**src/rtl/prince_iter_engine_if.sv**
```systemverilog
`default_nettype none
// ============================================================================
// Module   : prince_iter_engine_if
// Brief    : Block/key input and result output handshake bundle for the engine.
// Revision : 1.0
// ============================================================================
interface prince_iter_engine_if;
    logic         in_valid;
    logic         in_ready;
    logic         in_dec;
    logic [63:0]  in_data;
    logic [127:0] in_key;
    logic         out_valid;
    logic         out_ready;
    logic [63:0]  out_data;
    logic         busy;

    modport master (
        output in_valid, in_dec, in_data, in_key, out_ready,
        input  in_ready, out_valid, out_data, busy
    );

    modport slave (
        input  in_valid, in_dec, in_data, in_key, out_ready,
        output in_ready, out_valid, out_data, busy
    );
endinterface
`default_nettype wire

```
**src/rtl/prince_iter_engine.sv**
```systemverilog
`default_nettype none
// ============================================================================
// Module   : prince_iter_engine
// Brief    : Iterative PRINCE encrypt/decrypt engine, UNROLL round-steps/clock.
// Revision : 1.0
// ============================================================================
module prince_iter_engine #(
    parameter int UNROLL = 1
) (
    input  logic                clk,
    input  logic                rst,
    prince_iter_engine_if.slave eng
);
    localparam int          c_N_STEPS   = 11;
    localparam logic [63:0] c_ALPHA     = 64'hC0AC29B7C97C50DD;
    localparam logic [63:0] c_SBOX      = 64'h4D5E087619CA23FB;
    localparam logic [63:0] c_SBOX_INV  = 64'h1CE5046A98DF237B;
    localparam logic [1:0]  c_ST_IDLE   = 2'd0;
    localparam logic [1:0]  c_ST_RUN    = 2'd1;
    localparam logic [1:0]  c_ST_DONE   = 2'd2;

    if (UNROLL < 1 || UNROLL > c_N_STEPS) begin : g_bad_unroll
        $error("prince_iter_engine: UNROLL must lie in 1..11");
    end

    // Nibble x of the table constants holds the S-box entry for input x.
    function automatic logic [63:0] s_layer_f(input logic [63:0] s, input logic inv);
        logic [63:0] r;
        logic [63:0] tbl;
        tbl = inv ? c_SBOX_INV : c_SBOX;
        r   = '0;
        for (int n = 0; n < 16; n++) begin
            r[4*n +: 4] = tbl[{s[4*n +: 4], 2'b00} +: 4];
        end
        return r;
    endfunction

    function automatic logic [15:0] mhat_f(input logic [15:0] w, input logic sel);
        logic [15:0] r;
        r = '0;
        for (int j = 0; j < 4; j++) begin
            for (int b = 0; b < 4; b++) begin
                for (int k = 0; k < 4; k++) begin
                    if (b != ((j + k + (sel ? 1 : 0)) % 4)) begin
                        r[15-4*j-b] = r[15-4*j-b] ^ w[15-4*k-b];
                    end
                end
            end
        end
        return r;
    endfunction

    function automatic logic [63:0] mprime_f(input logic [63:0] s);
        return {mhat_f(s[63:48], 1'b0), mhat_f(s[47:32], 1'b1),
                mhat_f(s[31:16], 1'b1), mhat_f(s[15:0],  1'b0)};
    endfunction

    // Nibble 0 is the most significant; rows are nibble index mod 4.
    function automatic logic [63:0] sr_f(input logic [63:0] s, input logic inv);
        logic [63:0] r;
        int          src;
        r = '0;
        for (int m = 0; m < 16; m++) begin
            src = inv ? (m + 16 - 4*(m % 4)) % 16 : (m + 4*(m % 4)) % 16;
            r[63-4*m -: 4] = s[63-4*src -: 4];
        end
        return r;
    endfunction

    function automatic logic [63:0] rc_f(input logic [3:0] i);
        logic [63:0] r;
        case (i)
            4'd1:    r = 64'h13198A2E03707344;
            4'd2:    r = 64'hA4093822299F31D0;
            4'd3:    r = 64'h082EFA98EC4E6C89;
            4'd4:    r = 64'h452821E638D01377;
            4'd5:    r = 64'hBE5466CF34E90C6C;
            4'd6:    r = 64'h7EF84F78FD955CB1;
            4'd7:    r = 64'h85840851F1AC43AA;
            4'd8:    r = 64'hC882D32F25323C54;
            4'd9:    r = 64'h64A51195E0E3610D;
            4'd10:   r = 64'hD3B5A399CA0C2399;
            4'd11:   r = 64'hC0AC29B7C97C50DD;
            default: r = 64'h0;
        endcase
        return r;
    endfunction

    // Indices past the last round are padding slots and pass the state through.
    function automatic logic [63:0] step_f(input logic [63:0] s, input logic [4:0] idx,
                                           input logic [63:0] kc);
        logic [63:0] r;
        if (idx < 5'd5) begin
            r = sr_f(mprime_f(s_layer_f(s, 1'b0)), 1'b0) ^ rc_f(idx[3:0] + 4'd1) ^ kc;
        end else if (idx == 5'd5) begin
            r = s_layer_f(mprime_f(s_layer_f(s, 1'b0)), 1'b1);
        end else if (idx <= 5'd10) begin
            r = s_layer_f(mprime_f(sr_f(s ^ rc_f(idx[3:0]) ^ kc, 1'b1)), 1'b1);
        end else begin
            r = s;
        end
        return r;
    endfunction

    logic [1:0]  state_q, state_d;
    logic [3:0]  cnt_q, cnt_d;
    logic [63:0] blk_q, blk_d;
    logic [63:0] kc_q, kc_d;
    logic [63:0] kout_q, kout_d;
    logic [63:0] out_data_q, out_data_d;

    logic [63:0] w_k0, w_k1, w_k0p;
    logic [4:0]  w_cnt_sum;
    logic        w_last;
    logic [63:0] w_chain [0:UNROLL];

    assign w_k0      = eng.in_key[127:64];
    assign w_k1      = eng.in_key[63:0];
    assign w_k0p     = {w_k0[0], w_k0[63:1]} ^ {63'b0, w_k0[63]};
    assign w_cnt_sum = {1'b0, cnt_q} + 5'(UNROLL);
    assign w_last    = (w_cnt_sum >= 5'(c_N_STEPS));

    assign w_chain[0] = blk_q;
    for (genvar g = 0; g < UNROLL; g++) begin : g_step
        assign w_chain[g+1] = step_f(w_chain[g], {1'b0, cnt_q} + 5'(g), kc_q);
    end

    always_ff @(posedge clk or posedge rst) begin
        if (rst) begin
            state_q <= c_ST_IDLE;
        end else begin
            state_q <= state_d;
        end
    end

    always_comb begin
        state_d = state_q;
        case (state_q)
            c_ST_IDLE: if (eng.in_valid)  state_d = c_ST_RUN;
            c_ST_RUN:  if (w_last)        state_d = c_ST_DONE;
            c_ST_DONE: if (eng.out_ready) state_d = c_ST_IDLE;
            default:                      state_d = c_ST_IDLE;
        endcase
    end

    always_comb begin
        eng.in_ready  = (state_q == c_ST_IDLE);
        eng.out_valid = (state_q == c_ST_DONE);
        eng.busy      = (state_q == c_ST_RUN) || (state_q == c_ST_DONE);
        eng.out_data  = out_data_q;
    end

    // Decryption reuses the encryption datapath: swap whitening keys, fold alpha into kc.
    always_comb begin
        cnt_d      = cnt_q;
        blk_d      = blk_q;
        kc_d       = kc_q;
        kout_d     = kout_q;
        out_data_d = out_data_q;
        if (state_q == c_ST_IDLE && eng.in_valid) begin
            kc_d   = eng.in_dec ? (w_k1 ^ c_ALPHA) : w_k1;
            kout_d = eng.in_dec ? w_k0 : w_k0p;
            blk_d  = eng.in_data ^ (eng.in_dec ? w_k0p : w_k0) ^ kc_d;
            cnt_d  = 4'd0;
        end else if (state_q == c_ST_RUN) begin
            blk_d = w_chain[UNROLL];
            cnt_d = w_last ? 4'(c_N_STEPS) : w_cnt_sum[3:0];
            if (w_last) begin
                out_data_d = w_chain[UNROLL] ^ rc_f(4'd11) ^ kc_q ^ kout_q;
            end
        end
    end

    always_ff @(posedge clk or posedge rst) begin
        if (rst) begin
            cnt_q      <= '0;
            blk_q      <= '0;
            kc_q       <= '0;
            kout_q     <= '0;
            out_data_q <= '0;
        end else begin
            cnt_q      <= cnt_d;
            blk_q      <= blk_d;
            kc_q       <= kc_d;
            kout_q     <= kout_d;
            out_data_q <= out_data_d;
        end
    end
endmodule
`default_nettype wire
```
**src/flat_wrapper.sv**
```systemverilog
// flat-port wrapper written by rule: the top's interface ports become plain ports
module prince_iter_engine_flat 
#(
    parameter int UNROLL = 1
)
  (clk, rst, eng_in_valid, eng_in_dec, eng_in_data, eng_in_key, eng_out_ready, eng_in_ready, eng_out_valid, eng_out_data, eng_busy);
  prince_iter_engine_if eng_i ();
  input  logic clk;
  input  logic rst;
  input wire logic [$bits(eng_i.in_valid)-1:0] eng_in_valid;
  input wire logic [$bits(eng_i.in_dec)-1:0] eng_in_dec;
  input wire logic [$bits(eng_i.in_data)-1:0] eng_in_data;
  input wire logic [$bits(eng_i.in_key)-1:0] eng_in_key;
  input wire logic [$bits(eng_i.out_ready)-1:0] eng_out_ready;
  output wire logic [$bits(eng_i.in_ready)-1:0] eng_in_ready;
  output wire logic [$bits(eng_i.out_valid)-1:0] eng_out_valid;
  output wire logic [$bits(eng_i.out_data)-1:0] eng_out_data;
  output wire logic [$bits(eng_i.busy)-1:0] eng_busy;
  assign eng_i.in_valid = eng_in_valid;
  assign eng_i.in_dec = eng_in_dec;
  assign eng_i.in_data = eng_in_data;
  assign eng_i.in_key = eng_in_key;
  assign eng_i.out_ready = eng_out_ready;
  assign eng_in_ready = eng_i.in_ready;
  assign eng_out_valid = eng_i.out_valid;
  assign eng_out_data = eng_i.out_data;
  assign eng_busy = eng_i.busy;
  prince_iter_engine #(.UNROLL(UNROLL)) u_core (.clk(clk), .rst(rst), .eng(eng_i));
endmodule
```
**config.mk**
```make
export PLATFORM = ihp-sg13g2
export DESIGN_NAME = prince_iter_engine_flat
export DESIGN_NICKNAME = d
export VERILOG_FILES = /design/src/rtl/prince_iter_engine_if.sv /design/src/rtl/prince_iter_engine.sv /design/src/flat_wrapper.sv
export SDC_FILE = /design/constraint.sdc
export NUM_CORES = 2
export LEC_CHECK = 0
export BUFFER_PORTS_ARGS = -buffer_cell sg13g2_buf_2
export CORE_MARGIN = 20
export CORE_UTILIZATION = 35
export DETAILED_ROUTE_END_ITERATION = 12
export MAX_ROUTING_LAYER = Metal4
export PLACE_DENSITY = 0.63
export SLEW_MARGIN = 30
export SYNTH_ARGS = -nofsm -noshare
export SYNTH_HDL_FRONTEND = slang
export SYNTH_SLANG_ARGS = --single-unit
```
**constraint.sdc**
```tcl
create_clock -name clk -period 6.4 [get_ports clk]
set_input_delay 0.32 -clock clk [delete_from_list [all_inputs] [get_ports clk]]
set_output_delay 0.32 -clock clk [all_outputs]
set_load 0.05 [all_outputs]
```
### Word-level counts from Yosys, hierarchy flattened

Memories as Yosys holds them, arrays and structs flattened.
Cells that the tools add are included.

| storage, ports and cells | value |
|---|---|
| bits of input ports | 197 |
| bits in registers | 262 |
| memories | 2 |
| output and inout bits | 67 |
| memory bits (read-only) | 2016 |
| logic and storage cells | 328 |

Memories:

| name | words | width | read ports | clocked after Yosys merged registers in | write ports | RTL line | source |
|---|---|---|---|---|---|---|---|
| (name not given) | 16 | 63 | 1 | 0 | 0 | prince_iter_engine.sv:72 | `case (i)` |
| (name not given) | 16 | 63 | 1 | 0 | 0 | prince_iter_engine.sv:72 |  |

| operators by class | value |
|---|---|
| shift operators | 48 |
| equal/unequal tests | 6 |
| add/subtract/negate cells | 2 |
| order comparisons | 3 |
| bitwise gates (word level) | 236 |
| multiplexer cells | 19 |
| reductions and logical operators | 6 |

Operators by type and width:

| operator | number |
|---|---|
| 64-bit by 7-bit variable part select with 4-bit output, first input constant | 48 |
| 64-bit two-way mux | 12 |
| 64-bit bitwise XOR | 8 |
| 1-bit bitwise XOR | 224 |
| 32-bit NOT | 2 |
| 64-bit by 1-bit bitwise XOR with 64-bit output | 1 |
| 4-bit two-way mux | 3 |
| 2-bit two-way mux | 3 |
| 2-bit one-hot mux with 3 select lines | 1 |
| 3-bit AND reduction | 2 |
| 4-bit by 1-bit adder with 5-bit output, second input constant | 1 |
| 5-bit by 4-bit greater-or-equal comparator with 1-bit output, second input constant | 1 |
| 4-bit by 1-bit adder with 4-bit output, second input constant | 1 |
| 4-bit by 3-bit == test with 1-bit output, second input constant | 1 |
| 4-bit less-or-equal comparator, second input constant | 1 |
| 4-bit by 3-bit less-than comparator with 1-bit output, second input constant | 1 |
| 2-bit != test, second input constant | 2 |
| 2-bit by 1-bit == test with 1-bit output, second input constant | 1 |
| 2-bit == test, second input constant | 1 |
| 2-bit zero test | 1 |
| 2-bit by 1-bit != test with 1-bit output, second input constant | 1 |
| 2-bit nonzero test | 1 |
| 1-bit logical AND | 1 |
| 1-bit logical OR | 1 |
| 1-bit NOT | 1 |

### Depth between registers and ports, before layout

| logic depth | value |
|---|---|
| depth in word-level cells | 15 |
| gate-level depth with buffers | 17 |

### Worst setup path after synthesis

Ideal clock, no wire load.

| timing | value |
|---|---|
| path type | reg-to-reg |
| start | register u_core.cnt_q[2] |
| end | register u_core.out_data_q[39], in the netlist u_core.eng.out_data[39] |
| path slack | 4396 ps |
| library setup time | 128 ps |
| path buffers | 5 |
| required time | 6272 ps |
| arrival time | 1876 ps |
| cell stages (with the launch flop) | 17 |
| cell sequence | dfrbpq_1 -> buf_8 -> buf_16 -> nand2b_1 -> buf_4 -> nand3_1 -> nand3_1 -> buf_4 -> xnor2_1 -> xor2_1 -> xnor2_1 -> buf_1 -> mux2_1 -> a221oi_1 -> a221oi_1 -> xnor2_1 -> o21ai_1 |

| between the ends | value |
|---|---|
| word-level cells in the longest chain between the ends | 15 |
| elaborated cells between the ends (all ways) | 32 |
| classes of those cells | 2 x add/sub; 3 x order compare; 1 x eq/ne; 1 x shift; 7 x mux; 15 x bitwise; 1 x reduce/logical; 2 x memory |

Ends and longest elaborated chain:

| element | RTL line | source |
|---|---|---|
| start, declared | prince_iter_engine.sv:106 | `logic [3:0] cnt_q, cnt_d;` |
| start signal, assigned | prince_iter_engine.sv:182 | `cnt_q <= cnt_d;` |
| memory read 16 x 63 bit | n/a |  |
| 64-bit two-way mux | prince_iter_engine.sv:97 | `end else if (idx <= 5'd10) begin` |
| 64-bit two-way mux | prince_iter_engine.sv:95 | `end else if (idx == 5'd5) begin` |
| 64-bit two-way mux | prince_iter_engine.sv:93 | `if (idx < 5'd5) begin` |
| 64-bit bitwise XOR (2 in a row) | prince_iter_engine.sv:98 | `r = s_layer_f(mprime_f(sr_f(s ^ rc_f(idx[3:0]) ^ kc, 1'b1)), 1'b1);` |
| 1-bit bitwise XOR (2 in a row) | prince_iter_engine.sv:45 | `r[15-4*j-b] = r[15-4*j-b] ^ w[15-4*k-b];` |
| 64-bit by 7-bit variable part select with 4-bit output | prince_iter_engine.sv:33 | `r[4*n +: 4] = tbl[{s[4*n +: 4], 2'b00} +: 4];` |
| 64-bit two-way mux | prince_iter_engine.sv:97 |  |
| 64-bit two-way mux | prince_iter_engine.sv:95 |  |
| 64-bit two-way mux | prince_iter_engine.sv:93 |  |
| 32-bit NOT (no source line) | n/a |  |
| 64-bit bitwise XOR (2 in a row) | prince_iter_engine.sv:169 | `out_data_d = w_chain[UNROLL] ^ rc_f(4'd11) ^ kc_q ^ kout_q;` |
| end signal, assigned | prince_iter_engine.sv:186 | `out_data_q <= out_data_d;` |
| end, declared | prince_iter_engine.sv:110 | `logic [63:0] out_data_q, out_data_d;` |

Parallel ways exist; a longest one is shown, timed or not. The select of a mux whose other input is x is not followed.
A chain may end at the register's enable or synchronous reset.

### Worst setup path after layout

| timing | value |
|---|---|
| start | register u_core.cnt_q[0] |
| end | register u_core.out_data_q[11], in the netlist u_core.eng.out_data[11] |

| between the ends | value |
|---|---|
| word-level cells in the longest chain between the ends | 14 |
| elaborated cells between the ends (all ways) | 31 |
| classes of those cells | 2 x add/sub; 3 x order compare; 1 x eq/ne; 1 x shift; 7 x mux; 14 x bitwise; 1 x reduce/logical; 2 x memory |

Ends and longest elaborated chain:

| element | RTL line |
|---|---|
| memory read 16 x 63 bit | n/a |
| 64-bit two-way mux | prince_iter_engine.sv:97 |
| 64-bit two-way mux | prince_iter_engine.sv:95 |
| 64-bit two-way mux | prince_iter_engine.sv:93 |
| 64-bit bitwise XOR (2 in a row) | prince_iter_engine.sv:98 |
| 1-bit bitwise XOR (2 in a row) | prince_iter_engine.sv:45 |
| 64-bit by 7-bit variable part select with 4-bit output | prince_iter_engine.sv:33 |
| 64-bit two-way mux | prince_iter_engine.sv:97 |
| 64-bit two-way mux | prince_iter_engine.sv:95 |
| 64-bit two-way mux | prince_iter_engine.sv:93 |
| 64-bit bitwise XOR (2 in a row) | prince_iter_engine.sv:169 |

Parallel ways exist; a longest one is shown, timed or not. The select of a mux whose other input is x is not followed.

==> results.py <==
metrics = {
    "clock_network": {
        "cts_sinks": 262,
        "root_buffer": "buf_16",
        "post_cts_resized": 0,
        "worstSkewPairLatency_ns": 0.29,
        "cts_tree": "built",
        "cts_setup_buffers": 0,
        "ctsHoldBuffers": 0,
        "path_clk_slew_ns": 0.03,
        "htree_levels": 3,
        "cts_buffer_depth": 3,
        "cts_made_buffers": 42,
    },
    "floorplan": {
        "chipHeight_um": 404,
        "rows": 95,
        "core_area_um2": 131000,
        "start_util_pct": 35.6,
        "dieWidth_um": 404,
        "die_area_um2": 163000,
        "n_tap_cell": 0,
        "pin_count": 264,
    },
    "global_routing": {
        "overflow": 0,
        "grtUsageTotal_pct": 15.3,
        "grt_max_degree": 9,
        "grt_pass1_wl_mm": 203,
        "grt_pass1_vias": 24969,
        "antenna_found_initial": 0,
    },
    "timing": {
        "worst_slew_pin_slew_ns": 0.821,
        "setup_viol": 0,
        "slew_viol_final": 0,
        "slew_headroom_pct": 67.2,
        "finalClockSkew_ns": 0.0125,
        "period_needed_ns": 3.37,
        "fmax_mhz": 296,
        "finalCritPeriodShare_pct": 52.7,
        "setup-tns-final_ns": 0,
        "hold_viol": 0,
        "fanout_violations": 0,
        "rsz0062_at_grt": "no",
    },
    "detailed_routing": {
        "routed_via_density": 7.01,
        "drt_iter0_drc": 2411,
        "remaining_drc_errors": 0,
        "ant_nets": 0,
        "routed_wl_mm": 144,
        "via_count": 25998,
        "post_drt_wl_per_cell_um": 38.9,
        "first_pass_iters": 5,
    },
    "placed_design": {
        "io_buffer_count": 263,
        "gp_congestion": 0.790,
        "dp_hpwl_mm": 121,
    },
    "cells_and_area": {
        "layout.nets": 3900,
        "diodes": 0,
        "area.growth.synth_to_final_pct": 7.67,
        "postLayoutCoreUtil_pct": 38.3,
        "layout-drive-gt1-share_pct": 8.92,
    },
    "worst_setup_path": {
        "crit_path_end_kind": "register",
        "arrival_ns": 3.54,
        "cp_max_fo": 8,
        "cp-start-kind": "register",
        "required_ns": 6.56,
        "critical_path_class": "reg -> reg",
    },
    "synthesis": {
        "synth_nets": 3681,
        "yosys_register_bits": 262,
        "syn-cell-area_um2": 46500,
        "synthCells": 3484,
        "syn_area_per_cell_um2": 13.3,
        "synth-seq-area-share_pct": 27.6,
        "ys_top_cells_by_area": "dfrbpq_1 28%, xnor2_1 17%, o21ai_1 8.6%",
        "yosys.area.top_type": "dfrbpq_1",
        "synthMostInstantiatedCell": "xnor2_1",
        "synth_commonest_cells": "536 x xnor2_1, 441 x o21ai_1, 329 x buf_1, 310 x nand2_1, 286 x a21oi_1",
        "ys_warn_count": 1,
        "synth_top_cell_area_share_pct": 27.6,
        "synth.distinct_cells": 36,
        "ys.flop_type": "dfrbpq_1",
    },
    "run_status": {
        "status": "completed",
    },
    "worst_hold_path": {
        "hp-class": "in -> reg",
    },
    "flow_run": {
        "drv_cap": 0,
    },
}
## layout make-up
| type | instances | area [um^2] |
|---|---|---|
| Clock inverter | 1 | 7.26 |
| Sequential cell | 262 | 12800 |
| Fill cell | 8467 | 80600 |
| Multi-Input combinational cell | 2730 | 29800 |
| Inverter | 102 | 559 |
| Clock buffer | 49 | 2220 |
| Timing Repair Buffer | 565 | 4580 |
## registers in the layout, indices dropped and copies added (netlist names)
signal               count
u_core.blk_q            64
u_core.eng.out_data     64
u_core.kc_q             64
u_core.kout_q           64
u_core.cnt_q             4
u_core.state_q           2
## layer usage
| layer | wire [um] | track usage [%] |
|---|---|---|
| Metal5 | 0 | - |
| Metal3 | 65500 | 18.2 |
| Metal2 | 65100 | 26.3 |
| Metal4 | 13600 | 0.686 |
## cells in the final DEF (no fill, tap or decap), types with 45 or more instances in the layout
master and instances:
a22oi_1 138, and2_1 45, a21oi_1 286, nand2_1 310, buf_2 263, xnor2_1 536
o21ai_1 441, buf_16 49, nand3_1 61, buf_1 302, inv_1 100, xor2_1 214
nand2b_1 65, dfrbpq_1 262, nor2b_1 57, mux2_1 84, a221oi_1 57, a21o_1 66
nor2_1 200
## critical path: stages, from the launching register on
cell and delay (ns):
dfrbpq_1 0.27, buf_1 0.20, xnor2_1 0.60, a22oi_1 0.39, o21ai_1 0.11, xnor2_1 0.34
xnor2_1 0.22, xor2_1 0.36, xnor2_1 0.17, a221oi_1 0.12, nor2_1 0.23, or3_1 0.15
nand3_1 0.07
## path summary, 6_finish.rpt
kind	startpoint	end	slack [ns]	cells past startpoint
setup / recovery	u_core.cnt_q[0]$_DFFE_PP0P_	u_core.eng.out_data[11]$_DFFE_PP0P_	3.03	12
max in group asynchronous	rst	u_core.kout_q[25]$_DFFE_PP0P_	4.30	9
hold reg to reg	u_core.eng.out_data[21]$_DFFE_PP0P_	u_core.eng.out_data[21]$_DFFE_PP0P_	0.28	2
setup reg to reg	u_core.cnt_q[0]$_DFFE_PP0P_	u_core.eng.out_data[11]$_DFFE_PP0P_	3.03	12
min in group asynchronous	rst	u_core.kout_q[59]$_DFFE_PP0P_	0.38	2
hold / removal	eng_out_ready	u_core.state_q[1]$_DFFE_PP0P_	0.20	2
## per-stage QoR
step	instance area, um^2	setup WS (ns)	hold WS [ns]	cells
3_5_place_dp	47800	3.28	0.276	3659
2_1_floorplan	46500	1.45	0.270	3484
3_3_place_gp	47800	3.37	0.272	3659
4_1_cts	50000	3.26	0.134	3709
5_1_grt	50000	2.95	0.145	3709
6_report	50000	3.03	0.199	3709
## logic make-up after synthesis
group	after synthesis	share of synthesized area, %
flops	262	27.6
simple gates	908	16.5
mux	84	3.28
compound gates	988	21.0
buf+inv	492	8.18
xor+xnor	750	23.4
Power is not shown: default switching activity piles up to over one toggle a cycle in this logic, so the estimate is an artifact.
